File: src/rtl/jk_pkg.sv
// Shared types for the JK bank driver.
// State encoding and J/K pair constants.
package jk_pkg;

  typedef enum logic [1:0] {
    IDLE,
    DRIVE,
    WAIT,
    CHECK
  } state_t;

  localparam logic [1:0] JK_HOLD   = 2'b00;
  localparam logic [1:0] JK_RESET  = 2'b01;
  localparam logic [1:0] JK_SET    = 2'b10;
  localparam logic [1:0] JK_TOGGLE = 2'b11;

endpackage

File: src/rtl/jk_excite_bit.sv
// Per-bit JK excitation mapper.
// Maps current/next Q and toggle mode to a J/K pair.
module jk_excite_bit
  import jk_pkg::*;
(
  input  logic q_cur,
  input  logic q_next,
  input  logic toggle,
  output logic j,
  output logic k
);

  logic       chg;
  logic [1:0] pair;

  assign chg = q_cur ^ q_next;

  // pick the excitation pair for this bit
  always_comb begin
    pair = JK_HOLD;
    unique case (1'b1)
      (!chg):                     pair = JK_HOLD;
      (chg && toggle):            pair = JK_TOGGLE;
      (chg && !toggle && q_next): pair = JK_SET;
      default:                    pair = JK_RESET;
    endcase
  end

  assign j = pair[1];
  assign k = pair[0];

endmodule

File: src/rtl/jk_bank_driver.sv
// Drives J/K vectors that move a JK bank to a target word.
// Optional feedback check: define JK_FB_CHECK_EN.
module jk_bank_driver
  import jk_pkg::*;
#(
  parameter int WIDTH       = 8,
  parameter int HOLD_CYCLES = 1
) (
  input  logic             clk,
  input  logic             clr_n,
  input  logic             tgt_valid,
  output logic             tgt_ready,
  input  logic [WIDTH-1:0] tgt_data,
  input  logic             tgt_toggle,
  output logic [WIDTH-1:0] j,
  output logic [WIDTH-1:0] k,
  input  logic [WIDTH-1:0] q_fb,
  output logic [WIDTH-1:0] shadow_q,
  output logic             done,
  output logic             err
);

  localparam logic [3:0] HOLD_LAST =
    (HOLD_CYCLES > 0) ? 4'(HOLD_CYCLES - 1) : 4'd0;
  localparam bit HAS_WAIT = (HOLD_CYCLES > 0);

  state_t           state;
  state_t           state_nxt;
  logic             accept;
  logic [3:0]       cnt;
  logic [WIDTH-1:0] target;
  logic [WIDTH-1:0] exc_j;
  logic [WIDTH-1:0] exc_k;

  for (genvar i = 0; i < WIDTH; i++) begin : g_bit
    jk_excite_bit u_bit (
      .q_cur  (shadow_q[i]),
      .q_next (tgt_data[i]),
      .toggle (tgt_toggle),
      .j      (exc_j[i]),
      .k      (exc_k[i])
    );
  end

  assign tgt_ready = (state == IDLE);

  // state register
  always_ff @(posedge clk or negedge clr_n) begin
    if (!clr_n) begin
      state <= IDLE;
    end else begin
      state <= state_nxt;
    end
  end

  // next state and accept decode
  always_comb begin
    state_nxt = state;
    accept    = 1'b0;
    unique case (state)
      IDLE: begin
        if (tgt_valid) begin
          accept    = 1'b1;
          state_nxt = DRIVE;
        end
      end
      DRIVE: begin
        state_nxt = HAS_WAIT ? WAIT : CHECK;
      end
      WAIT: begin
        if (cnt == HOLD_LAST) begin
          state_nxt = CHECK;
        end
      end
      CHECK: begin
        state_nxt = IDLE;
      end
      default: begin
        state_nxt = IDLE;
      end
    endcase
  end

  // excitation, shadow copy, settle counter and done
  always_ff @(posedge clk or negedge clr_n) begin
    if (!clr_n) begin
      j        <= '0;
      k        <= '0;
      target   <= '0;
      shadow_q <= '0;
      cnt      <= '0;
      done     <= 1'b0;
    end else begin
      done <= (state_nxt == CHECK);
      if (accept) begin
        j      <= exc_j;
        k      <= exc_k;
        target <= tgt_data;
      end else begin
        j <= '0;
        k <= '0;
      end
      if (state == DRIVE) begin
        shadow_q <= target;
      end
      if (state == WAIT) begin
        cnt <= cnt + 4'd1;
      end else begin
        cnt <= '0;
      end
    end
  end

`ifdef JK_FB_CHECK_EN
  // sticky mismatch between bank feedback and shadow
  always_ff @(posedge clk or negedge clr_n) begin
    if (!clr_n) begin
      err <= 1'b0;
    end else if (state == CHECK && q_fb != shadow_q) begin
      err <= 1'b1;
    end
  end
`else
  // q_fb has no effect in this build
  assign err = &{1'b0, ^q_fb};
`endif

endmodule

File: config.mk
export PLATFORM = ihp-sg13g2
export DESIGN_NAME = jk_bank_driver
export DESIGN_NICKNAME = d
export VERILOG_FILES = /design/src/rtl/jk_pkg.sv /design/src/rtl/jk_excite_bit.sv /design/src/rtl/jk_bank_driver.sv
export SDC_FILE = /design/constraint.sdc
export NUM_CORES = 1
export LEC_CHECK = 0
export ABC_AREA = 1
export BUFFER_PORTS_ARGS = -buffer_cell sg13g2_buf_2
export CAP_MARGIN = 40
export CORE_ASPECT_RATIO = 0.7
export CORE_MARGIN = 20
export CORE_UTILIZATION = 51
export DETAILED_ROUTE_END_ITERATION = 10
export PLACE_DENSITY = 0.86
export SETUP_SLACK_MARGIN = 0.15
export SLEW_MARGIN = 20
export SYNTH_ARGS = -nofsm -noshare
export SYNTH_HDL_FRONTEND = slang
export SYNTH_HIERARCHICAL = 1
export SYNTH_SLANG_ARGS = --single-unit
export TNS_END_PERCENT = 10
File: constraint.sdc
create_clock -name clk -period 1.1 [get_ports clk]
set_clock_uncertainty 0.2 [all_clocks]
set_input_delay 0.11 -clock clk [delete_from_list [all_inputs] [get_ports clk]]
set_output_delay 0.11 -clock clk [all_outputs]
set_load 0.02 [all_outputs]
==> results.toml, run 1 <==
[status]
outcome = "finished with violations"
failed_checks = "negative hold slack"

[placement]
hpwl_um = 3870
portBuffers = 37
dp_slack_ns = 0.0936
place_congestion = 0.501

[setup_path]
cpMaxStageDelayCell = "dfrbpq_2"
r2r-end = "cnt[2]"
critical-path-max-stage-delay_ns = 0.19
r2r_cells = 4
cp-start-kind = "register"
cp.required_ns = 0.98
worst-path-stages = 4
crit_path_max_fanout = 4
end_kind = "register"
crit_buf_inv = 2
cp.arrival_ns = 0.84
r2r_start = "state[0]"
crit_chain = "buf_1 -> nor2_2 -> inv_1 -> nor3_1"
crit_family = "simple AND/OR/NAND/NOR gates"
critical_path_class = "register to register"
r2r_slack_ns = 0.14

[timing]
slew_viol_final = 0
hold_viol_final = 1
finalSetupTns_ns = 0
rsz0062_at_grt = "yes"
setup_slack_ns = 0.142
hold_ws_ns = -0.0173
slew-limit-headroom_pct = 91.0
tightest_slew_ns = 0.225
post-route-period-util_pct = 87.1
fin_crit_ns = 0.958
drv_fanout = 0
setup_viol = 0
fmax_mhz = 1040

[synth]
yosys.area_share.simple_pct = 25.6
yosysTopAreaCell = "dfrbpq_1"
seq_area_frac_synth_pct = 60.8
yosys.area.top_type_share_pct = 60.8
syn_area_per_cell_um2 = 16.5
syn-instance-count = 190
yosysUniqueCellTypes = 17
synth_comb_area_leader = "simple AND/OR/NAND/NOR gates"
yosysWarnings = 11
synthTopCellsByCount = "46 x nand2_1, 39 x dfrbpq_1, 18 x nand3_1, 18 x nor2b_1"
syn-num-nets = 210
synth_xor_area_share_pct = 0
synth_top_cells_by_area = "dfrbpq_1 61%, nand2_1 11%, nand3_1 5.2%"
synth_most_common_cell = "nand2_1"
ys_ff_latch = 39
synthFlopType = "dfrbpq_1"
synth_compound_area_share_pct = 4.62
netlist_area_um2 = 3140
synthMuxAreaShare_pct = 0

[hold_path]
min-delay-start = "tgt_valid"
hold_end = "target[7]"
hold_depth = 4
min_path_type = "input port to register"

[pwr]
p_leak_nw = 137
ir_drop_mv = 5.54
p_clk_share_pct = 13.0
pwr-share-seq_pct = 59.4
p_per_area_nw_per_um2 = 1180
pwr-share-comb_pct = 27.7
switching_share_pct = 26.0
internal_power_mw = 3.44
power_switching_mw = 1.21

[clock_network]
cts-root-buf = "buf_4"
cts.clk_slew.worst_paths_ns = 0.04
htree_levels = 3
numCtsBuffers = 9
cts_max_path_buffers = 2
ctsHoldBuffers = 10
cts.sinks = 39
cts_tree = "done"
clkLatencyLatePin_ns = 0.22

[global_routing]
overflow = 0
grt_pass1_wl_um = 8290
grt_max_degree = 9
antenna_found_initial = 0
grt_pass1_vias = 1313
grt.total_usage_pct = 5.44

[die]
ios = 47
rows = 16
die-width_um = 134
die_height_um = 106
taps = 0
die-area_um2 = 14100
initial_core_util_pct = 55.5
core_um2 = 5660

[layout]
n_antenna_cell = 0
fillers = 270
areaGrowthSynthToFinish_pct = 24.9
num-nets-final = 282
drive_above_1_share_pct = 29.5

[drt]
vias_per_cell = 5.05
drtPass1Iterations = 4
vias = 1317
drt_iter0_drc = 82
ant_nets = 0
post-route-drc-count = 0
wirelength_um = 5320
routedWlPerCell_um = 20.4

[flow_run]
cap_violations = 0
## worst reg2reg max path: stages (launching register included)
cell and delay (ns):
dfrbpq_2 0.19, buf_1 0.10, nor2_2 0.10, inv_1 0.10, nor3_1 0.13
## sequential cells by signal, summed over array words and instances, names as in the netlist
name      cells
j             8
k             8
shadow_q      8
target        8
cnt           4
state         2
done          1
## layout make-up
| class | instances | area (um2) | share of cell area, % |
|---|---|---|---|
| clock inverters | 1 | 5.44 | 0.139 |
| tie cells | 1 | 7.26 | 0.185 |
| multi-input cells | 116 | 958 | 24.4 |
| flip-flops and latches | 39 | 1910 | 48.7 |
| clock buffers | 9 | 131 | 3.33 |
| repair buffers | 66 | 697 | 17.7 |
| inverters | 29 | 216 | 5.50 |
## how the worst max path moves through the flow
stage               startpoint         to
floorplan             state[0]  target[2]
global placement      state[0]  target[0]
detailed placement    state[0]  target[1]
CTS                   state[0]  target[0]
global route          state[0]     cnt[2]
finish                state[0]     cnt[2]
## cells in the final DEF, fill, tap and decap left out, drive strengths merged
master	netlist	layout
nor2b	18	18
tielo	1	1
buf	5	65
nor3	2	2
dfrbpq	39	39
o21ai	8	8
a21oi	8	8
inv	29	30
nand3	18	18
nor2	14	14
dlygate4sd3	0	10
nand2	48	48
## metrics by stage
stage                     std cells  total power [mW]  util (%)  hold WS (ns)  area, um2
after CTS                       260              4.62      68.9       -0.0282       3900
after detailed placement        238              3.93      62.5        0.0861       3540
after floorplan                 190              3.52         -       0.00701       3140
after global routing            261              4.89      69.4       -0.0191       3930
final                           261              4.65      69.4       -0.0173       3930
after global placement          238              3.88      62.5        0.0756       3540
## power groups by stage
stage	Sequential [mW]	Combinational, mW	Clock (mW)
after floorplan	2.89	0.629	0
after global placement	2.76	1.12	0
after CTS	2.76	1.25	0.618
after global routing	2.79	1.42	0.668
after detailed placement	2.78	1.15	0
final	2.76	1.29	0.603
## layer usage
| layer | vias to the layer above | track usage (%) | wire [um] | share of wire [%] |
|---|---|---|---|---|
| Metal1 | 763 | - | - | - |
| Metal2 | 545 | 14.9 | 3130 | 59 |
| Metal3 | 9 | 7.85 | 2150 | 40 |
| Metal4 | 0 | 0 | 39 | 0.73 |
| Metal5 | - | 0 | 0 | 0 |
## timing repair
item                       4_1_cts  5_1_grt
setup endpoints to repair       15       36
setup buffers                    2        1
resized for setup                7        7
pin swaps                        1        2
hold endpoints to repair        25        1
## cells by family after synthesis
group | count (synthesis)
flip-flops | 39
other | 1
AO/OA/AOI/OAI | 16
buffers and inverters | 34
AND/OR/NAND/NOR | 100
Power figures use the tool's default switching activity.
==> inputs of run 2 (changes only) <==
--- a/config.mk
+++ b/config.mk
@@ -5,14 +5,13 @@
 export SDC_FILE = /design/constraint.sdc
 export NUM_CORES = 1
 export LEC_CHECK = 0
-export ABC_AREA = 1
 export BUFFER_PORTS_ARGS = -buffer_cell sg13g2_buf_2
 export CAP_MARGIN = 40
-export CORE_ASPECT_RATIO = 0.7
+export CORE_ASPECT_RATIO = 0.9
 export CORE_MARGIN = 20
 export CORE_UTILIZATION = 51
 export DETAILED_ROUTE_END_ITERATION = 10
-export PLACE_DENSITY = 0.86
+export PLACE_DENSITY = 0.87
 export SETUP_SLACK_MARGIN = 0.15
 export SLEW_MARGIN = 20
 export SYNTH_ARGS = -nofsm -noshare
==> results.toml, run 2 <==
[layout]
final_cell_count_no_fill = 211
seqCellArea_um2 = 1910
areaGrowthSynthToFinish_pct = 27.0
num-nets-final = 226
final_common_cell = "buf_2"
n_antenna_cell = 0
fillers = 231
layout_common_cells = "40 x buf_2, 37 x dfrbpq_1, 17 x nand2b_1, 17 x buf_1"
multi_input_area_um2 = 918
drive_above_1_share_pct = 32.2

[synth]
yosys.area_share.simple_pct = 13.6
synth_top_cells_by_area = "dfrbpq_1 64%, mux2_2 5.4%, and2_1 5.2%"
synthFlopType = "dfrbpq_1"
yosys.area.top_type_share_pct = 64.2
synth_compound_area_share_pct = 4.88
yosysWarnings = 11
syn_area_per_cell_um2 = 22.2
yosysUniqueCellTypes = 22
synth_xor_area_share_pct = 1.95
netlist_area_um2 = 2970
synthMuxAreaShare_pct = 10.3
synth_most_common_cell = "dfrbpq_1"
ys_ff_latch = 39
seq_area_frac_synth_pct = 64.2
syn-instance-count = 134
yosysTopAreaCell = "dfrbpq_1"
syn-num-nets = 154
synth_comb_area_leader = "simple AND/OR/NAND/NOR gates"
synthTopCellsByCount = "39 x dfrbpq_1, 17 x and2_1, 17 x nand2b_1"

[global_routing]
overflow = 0
grt_pass1_wl_um = 7590
grt_pass1_vias = 1136
antenna_found_initial = 0
grt.total_usage_pct = 5.30
grt_max_degree = 9

[timing]
rsz0062_at_grt = "yes"
hold_viol_final = 0
slew_viol_final = 0
setup_slack_ns = 0.112
fmax_mhz = 1010
tightest_slew_ns = 0.199
post-route-period-util_pct = 89.8
slew-limit-headroom_pct = 92.1
setup_viol = 0
fin_crit_ns = 0.988
drv_fanout = 0
finalSetupTns_ns = 0

[setup_path]
cp-start-kind = "register"
critical_path_class = "register to register"
cp.arrival_ns = 0.89
crit_path_max_fanout = 8
end_kind = "register"
r2r_cells = 4
cp.required_ns = 1.01

[placement]
dp_slack_ns = 0.0327
hpwl_um = 3610
place_congestion = 0.485
placed_cells = 180
portBuffers = 37

[die]
ios = 47
initial_core_util_pct = 54.5
die-width_um = 120
die_height_um = 112
die-area_um2 = 13500
core_um2 = 5450
rows = 18
taps = 0

[drt]
ant_nets = 0
routedWlPerCell_um = 23.3
vias_per_cell = 5.40
drtPass1Iterations = 4
drt_iter0_drc = 53
post-route-drc-count = 0
wirelength_um = 4920
vias = 1140

[clock_network]
clkLatencyLatePin_ns = 0.22
cts-root-buf = "buf_4"
cts.clk_slew.worst_paths_ns = 0.04
htree_levels = 3
cts.sinks = 39
cts_max_path_buffers = 2
cts_tree = "done"
numCtsBuffers = 9

[pwr]
ir_drop_mv = 16.8
switching_share_pct = 22.7
pwr-share-seq_pct = 58.1
p_per_area_nw_per_um2 = 1260
p_clk_share_pct = 14.4
pwr-share-comb_pct = 27.5
power_switching_mw = 1.08
p_leak_nw = 138
internal_power_mw = 3.69
finalPower_mw = 4.77

[hold_path]
min_path_type = "input port to register"
hold_depth = 4

[status]
outcome = "completed"

[flow_run]
cap_violations = 0
run 2: changes by cell type after synthesis, moves of 9 or more:
cell      change
nand2_1      -45
nor2_1        -9
and2_1       +17
nand3_1      -17
nor2b_1      -16
nand2b_1     +17
run 2: cell families (layout without fill, tap and decap cells):
| group | Yosys count | count (layout) |
|---|---|---|
| xor gates and xnor gates | 4 | 4 |
| and+or+nand+nor | 45 | 45 |
| AOI/OAI and AO/OA | 16 | 16 |
| buffers and inverters | 13 | 90 |
| DFF | 39 | 39 |
| muxes | 16 | 16 |
| other | 1 | 1 |
run 2: layout make-up:
| class | instances | share of cell area, % |
|---|---|---|
| inverters | 8 | 1.15 |
| multi-input cells | 81 | 24.3 |
| clock buffers | 15 | 4.61 |
| flip-flops and latches | 39 | 50.7 |
| tie cells | 1 | 0.192 |
| repair buffers | 66 | 18.9 |
| clock inverters | 1 | 0.144 |
run 2: metrics by stage:
stage	cell area [um2]	hold WS, ns	util (%)
2_1_floorplan	2980	0.00701	-
3_3_place_gp	3370	0.0773	61.9
3_5_place_dp	3370	0.0875	61.9
4_1_cts	3770	0.0144	69.2
5_1_grt	3780	0.0170	69.3
6_report	3780	0.0174	69.3
run 2: final timing paths:
kind / start / to / slack [ns]
max in group asynchronous: clr_n / j[2] / 0.18
worst min-delay path: tgt_toggle / j[4] / 0.02
min in group asynchronous: clr_n / cnt[0] / 0.03
worst min register to register: target[4] / shadow_q[4] / 0.12
worst max register to register: state[1] / target[3] / 0.11
worst max-delay path: state[1] / target[3] / 0.11
run 2: per-layer routing:
layer,global-route usage (%),wire length [um],share of wire (%)
Metal2,15.0,2870,58
Metal3,6.86,1810,37
Metal4,0.391,237,4.8
Metal5,0,0,0
run 2: what timing repair did:
item | in CTS | in global routing
resized for setup | 3 | 1
hold endpoints to repair | 27 | 0
setup buffers | 5 | 0
hold buffers | 10 | 0
setup endpoints to repair | 27 | 30
pin swaps | 2 | 2
run 2: worst max-delay path, stage by stage (launching register included):
cell      delay [ns]
dfrbpq_2        0.19
nor2_2          0.06
and2_2          0.14
buf_8           0.10
mux2_2          0.17
run 2: power by group through the flow:
stage	clock (mW)	sequential [mW]	combinational (mW)
detailed placement	0	2.80	1.23
floorplan	0	2.90	0.722
global placement	0	2.78	1.19
finish	0.687	2.77	1.31
global route	0.756	2.81	1.41
CTS	0.699	2.77	1.32
==> inputs of run 3 (changes only) <==
--- a/config.mk
+++ b/config.mk
@@ -5,13 +5,13 @@
 export SDC_FILE = /design/constraint.sdc
 export NUM_CORES = 1
 export LEC_CHECK = 0
-export BUFFER_PORTS_ARGS = -buffer_cell sg13g2_buf_2
 export CAP_MARGIN = 40
 export CORE_ASPECT_RATIO = 0.9
 export CORE_MARGIN = 20
 export CORE_UTILIZATION = 51
 export DETAILED_ROUTE_END_ITERATION = 10
-export PLACE_DENSITY = 0.87
+export DONT_BUFFER_PORTS = 1
+export PLACE_DENSITY = 0.78
 export SETUP_SLACK_MARGIN = 0.15
 export SLEW_MARGIN = 20
 export SYNTH_ARGS = -nofsm -noshare
==> results.toml, run 3 (synthesized netlist as in run 2, its figures left out) <==
[layout]
final_common_cell = "dfrbpq_1"
final_cell_count_no_fill = 166
drive_above_1_share_pct = 18.7
areaGrowthSynthToFinish_pct = 14.5
layout_common_cells = "37 x dfrbpq_1, 17 x nand2b_1, 16 x and2_1, 16 x o21ai_1, 11 x buf_1"
stdcell_area_um2 = 3410
num-nets-final = 181
n_antenna_cell = 0

[global_routing]
grt_pass1_vias = 1022
grt_max_degree = 40
grt.total_usage_pct = 4.98
grt_pass1_wl_um = 6980
antenna_found_initial = 0
overflow = 0

[clock_network]
htree_levels = 3
numCtsBuffers = 9
cts.sinks = 39
ctsHoldBuffers = 9
cts-root-buf = "buf_4"
cts.clk_slew.worst_paths_ns = 0.04
cts_tree = "done"
cts_max_path_buffers = 2
clkLatencyLatePin_ns = 0.22

[drt]
drt_iter0_drc = 50
wirelength_um = 4590
vias_per_cell = 5.78
post-route-drc-count = 0
vias = 960
drtPass1Iterations = 4
ant_nets = 0
routedWlPerCell_um = 27.6

[timing]
slew-limit-headroom_pct = 93.4
rsz0062_at_grt = "yes"
hold_ws_ns = -0.212
drv_fanout = 0
fmax_mhz = 1020
hold_viol_final = 43
finalSetupTns_ns = 0
setup_viol = 0
slew_viol_final = 0
tightest_slew_ns = 0.165
post-route-period-util_pct = 88.9
fin_crit_ns = 0.978

[pwr]
p_leak_nw = 152
internal_power_mw = 3.59
finalPower_mw = 4.62
p_clk_share_pct = 14.6
p_per_area_nw_per_um2 = 1360
ir_drop_mv = 8.52
pwr-share-seq_pct = 64.1
pwr-share-comb_pct = 21.3
power_switching_mw = 1.03
switching_share_pct = 22.3

[placement]
hpwl_um = 3180
placed_cells = 136
portBuffers = 0
place_congestion = 0.503
placed_area_um2 = 2980

[setup_path]
end_kind = "register"
cp.arrival_ns = 0.88
cp-start-kind = "register"
crit_path_max_fanout = 8
cp.required_ns = 1.00
critical_path_class = "register to register"

[hold_path]
min_path_type = "input port to async pin"

[die]
core_um2 = 5450
die-width_um = 120
ios = 47
die-area_um2 = 13500
rows = 18
taps = 0
die_height_um = 112
initial_core_util_pct = 54.5

[status]
failed_checks = "negative hold slack"
outcome = "finished with violations"

[flow_run]
cap_violations = 0
[run 3: area by class of cell]
cell class / count / area, um2
Clock inverter: 1 / 5.44
Inverter: 8 / 43.5
Clock buffer: 15 / 174
Multi-Input combinational cell: 81 / 929
Tie cell: 1 / 7.26
Sequential cell: 39 / 1910
Timing Repair Buffer: 21 / 332
Fill cell: 268 / 2050
[run 3: per-layer routing]
metal | routed length, um | track usage [%] | vias up
Metal1 | - | - | 528
Metal5 | 0 | 0 | -
Metal3 | 1690 | 7.02 | 15
Metal2 | 2830 | 13.8 | 417
Metal4 | 67 | 0 | 0
[run 3: critical path, cell delays in order, from the launching register on]
cell and delay, ns:
dfrbpq_2 0.20, nor2_2 0.06, and2_2 0.13, buf_8 0.10, mux2_2 0.17
[run 3: per-stage QoR]
stage | util, % | setup slack, ns
2_1_floorplan | - | 0.0358
3_3_place_gp | 54.6 | 0.0765
3_5_place_dp | 54.6 | 0.0610
4_1_cts | 61.6 | 0.120
5_1_grt | 62.4 | 0.0957
6_report | 62.4 | 0.122
[run 3: repair_timing]
| action | in CTS | in global routing |
|---|---|---|
| setup endpoints to repair | 24 | 34 |
| setup buffers | 5 | 0 |
| pin swaps | 2 | 2 |
| hold endpoints to repair | 63 | 43 |
| gates resized for setup | 5 | 6 |
[run 3: final timing paths]
path / startpoint / cells after the start / slack, ns / endpoint
worst min-delay path: clr_n / 0 / -0.21 / target[5]
min in group clk: tgt_data[5] / 1 / -0.17 / target[5]
max in group asynchronous: clr_n / 0 / 0.87 / shadow_q[0]
worst max-delay path: state[1] / 4 / 0.12 / target[3]
worst max register to register: state[1] / 4 / 0.12 / target[3]
worst min register to register: target[1] / 1 / 0.12 / shadow_q[1]
[run 3: power by group through the flow]
| stage | Sequential (mW) | Combinational [mW] | Clock, mW |
|---|---|---|---|
| after CTS | 2.97 | 0.931 | 0.693 |
| after global routing | 3.01 | 1.07 | 0.747 |
| after global placement | 2.97 | 0.798 | 0 |
| after detailed placement | 3.00 | 0.832 | 0 |
| final | 2.96 | 0.986 | 0.673 |
| after floorplan | 2.90 | 0.722 | 0 |
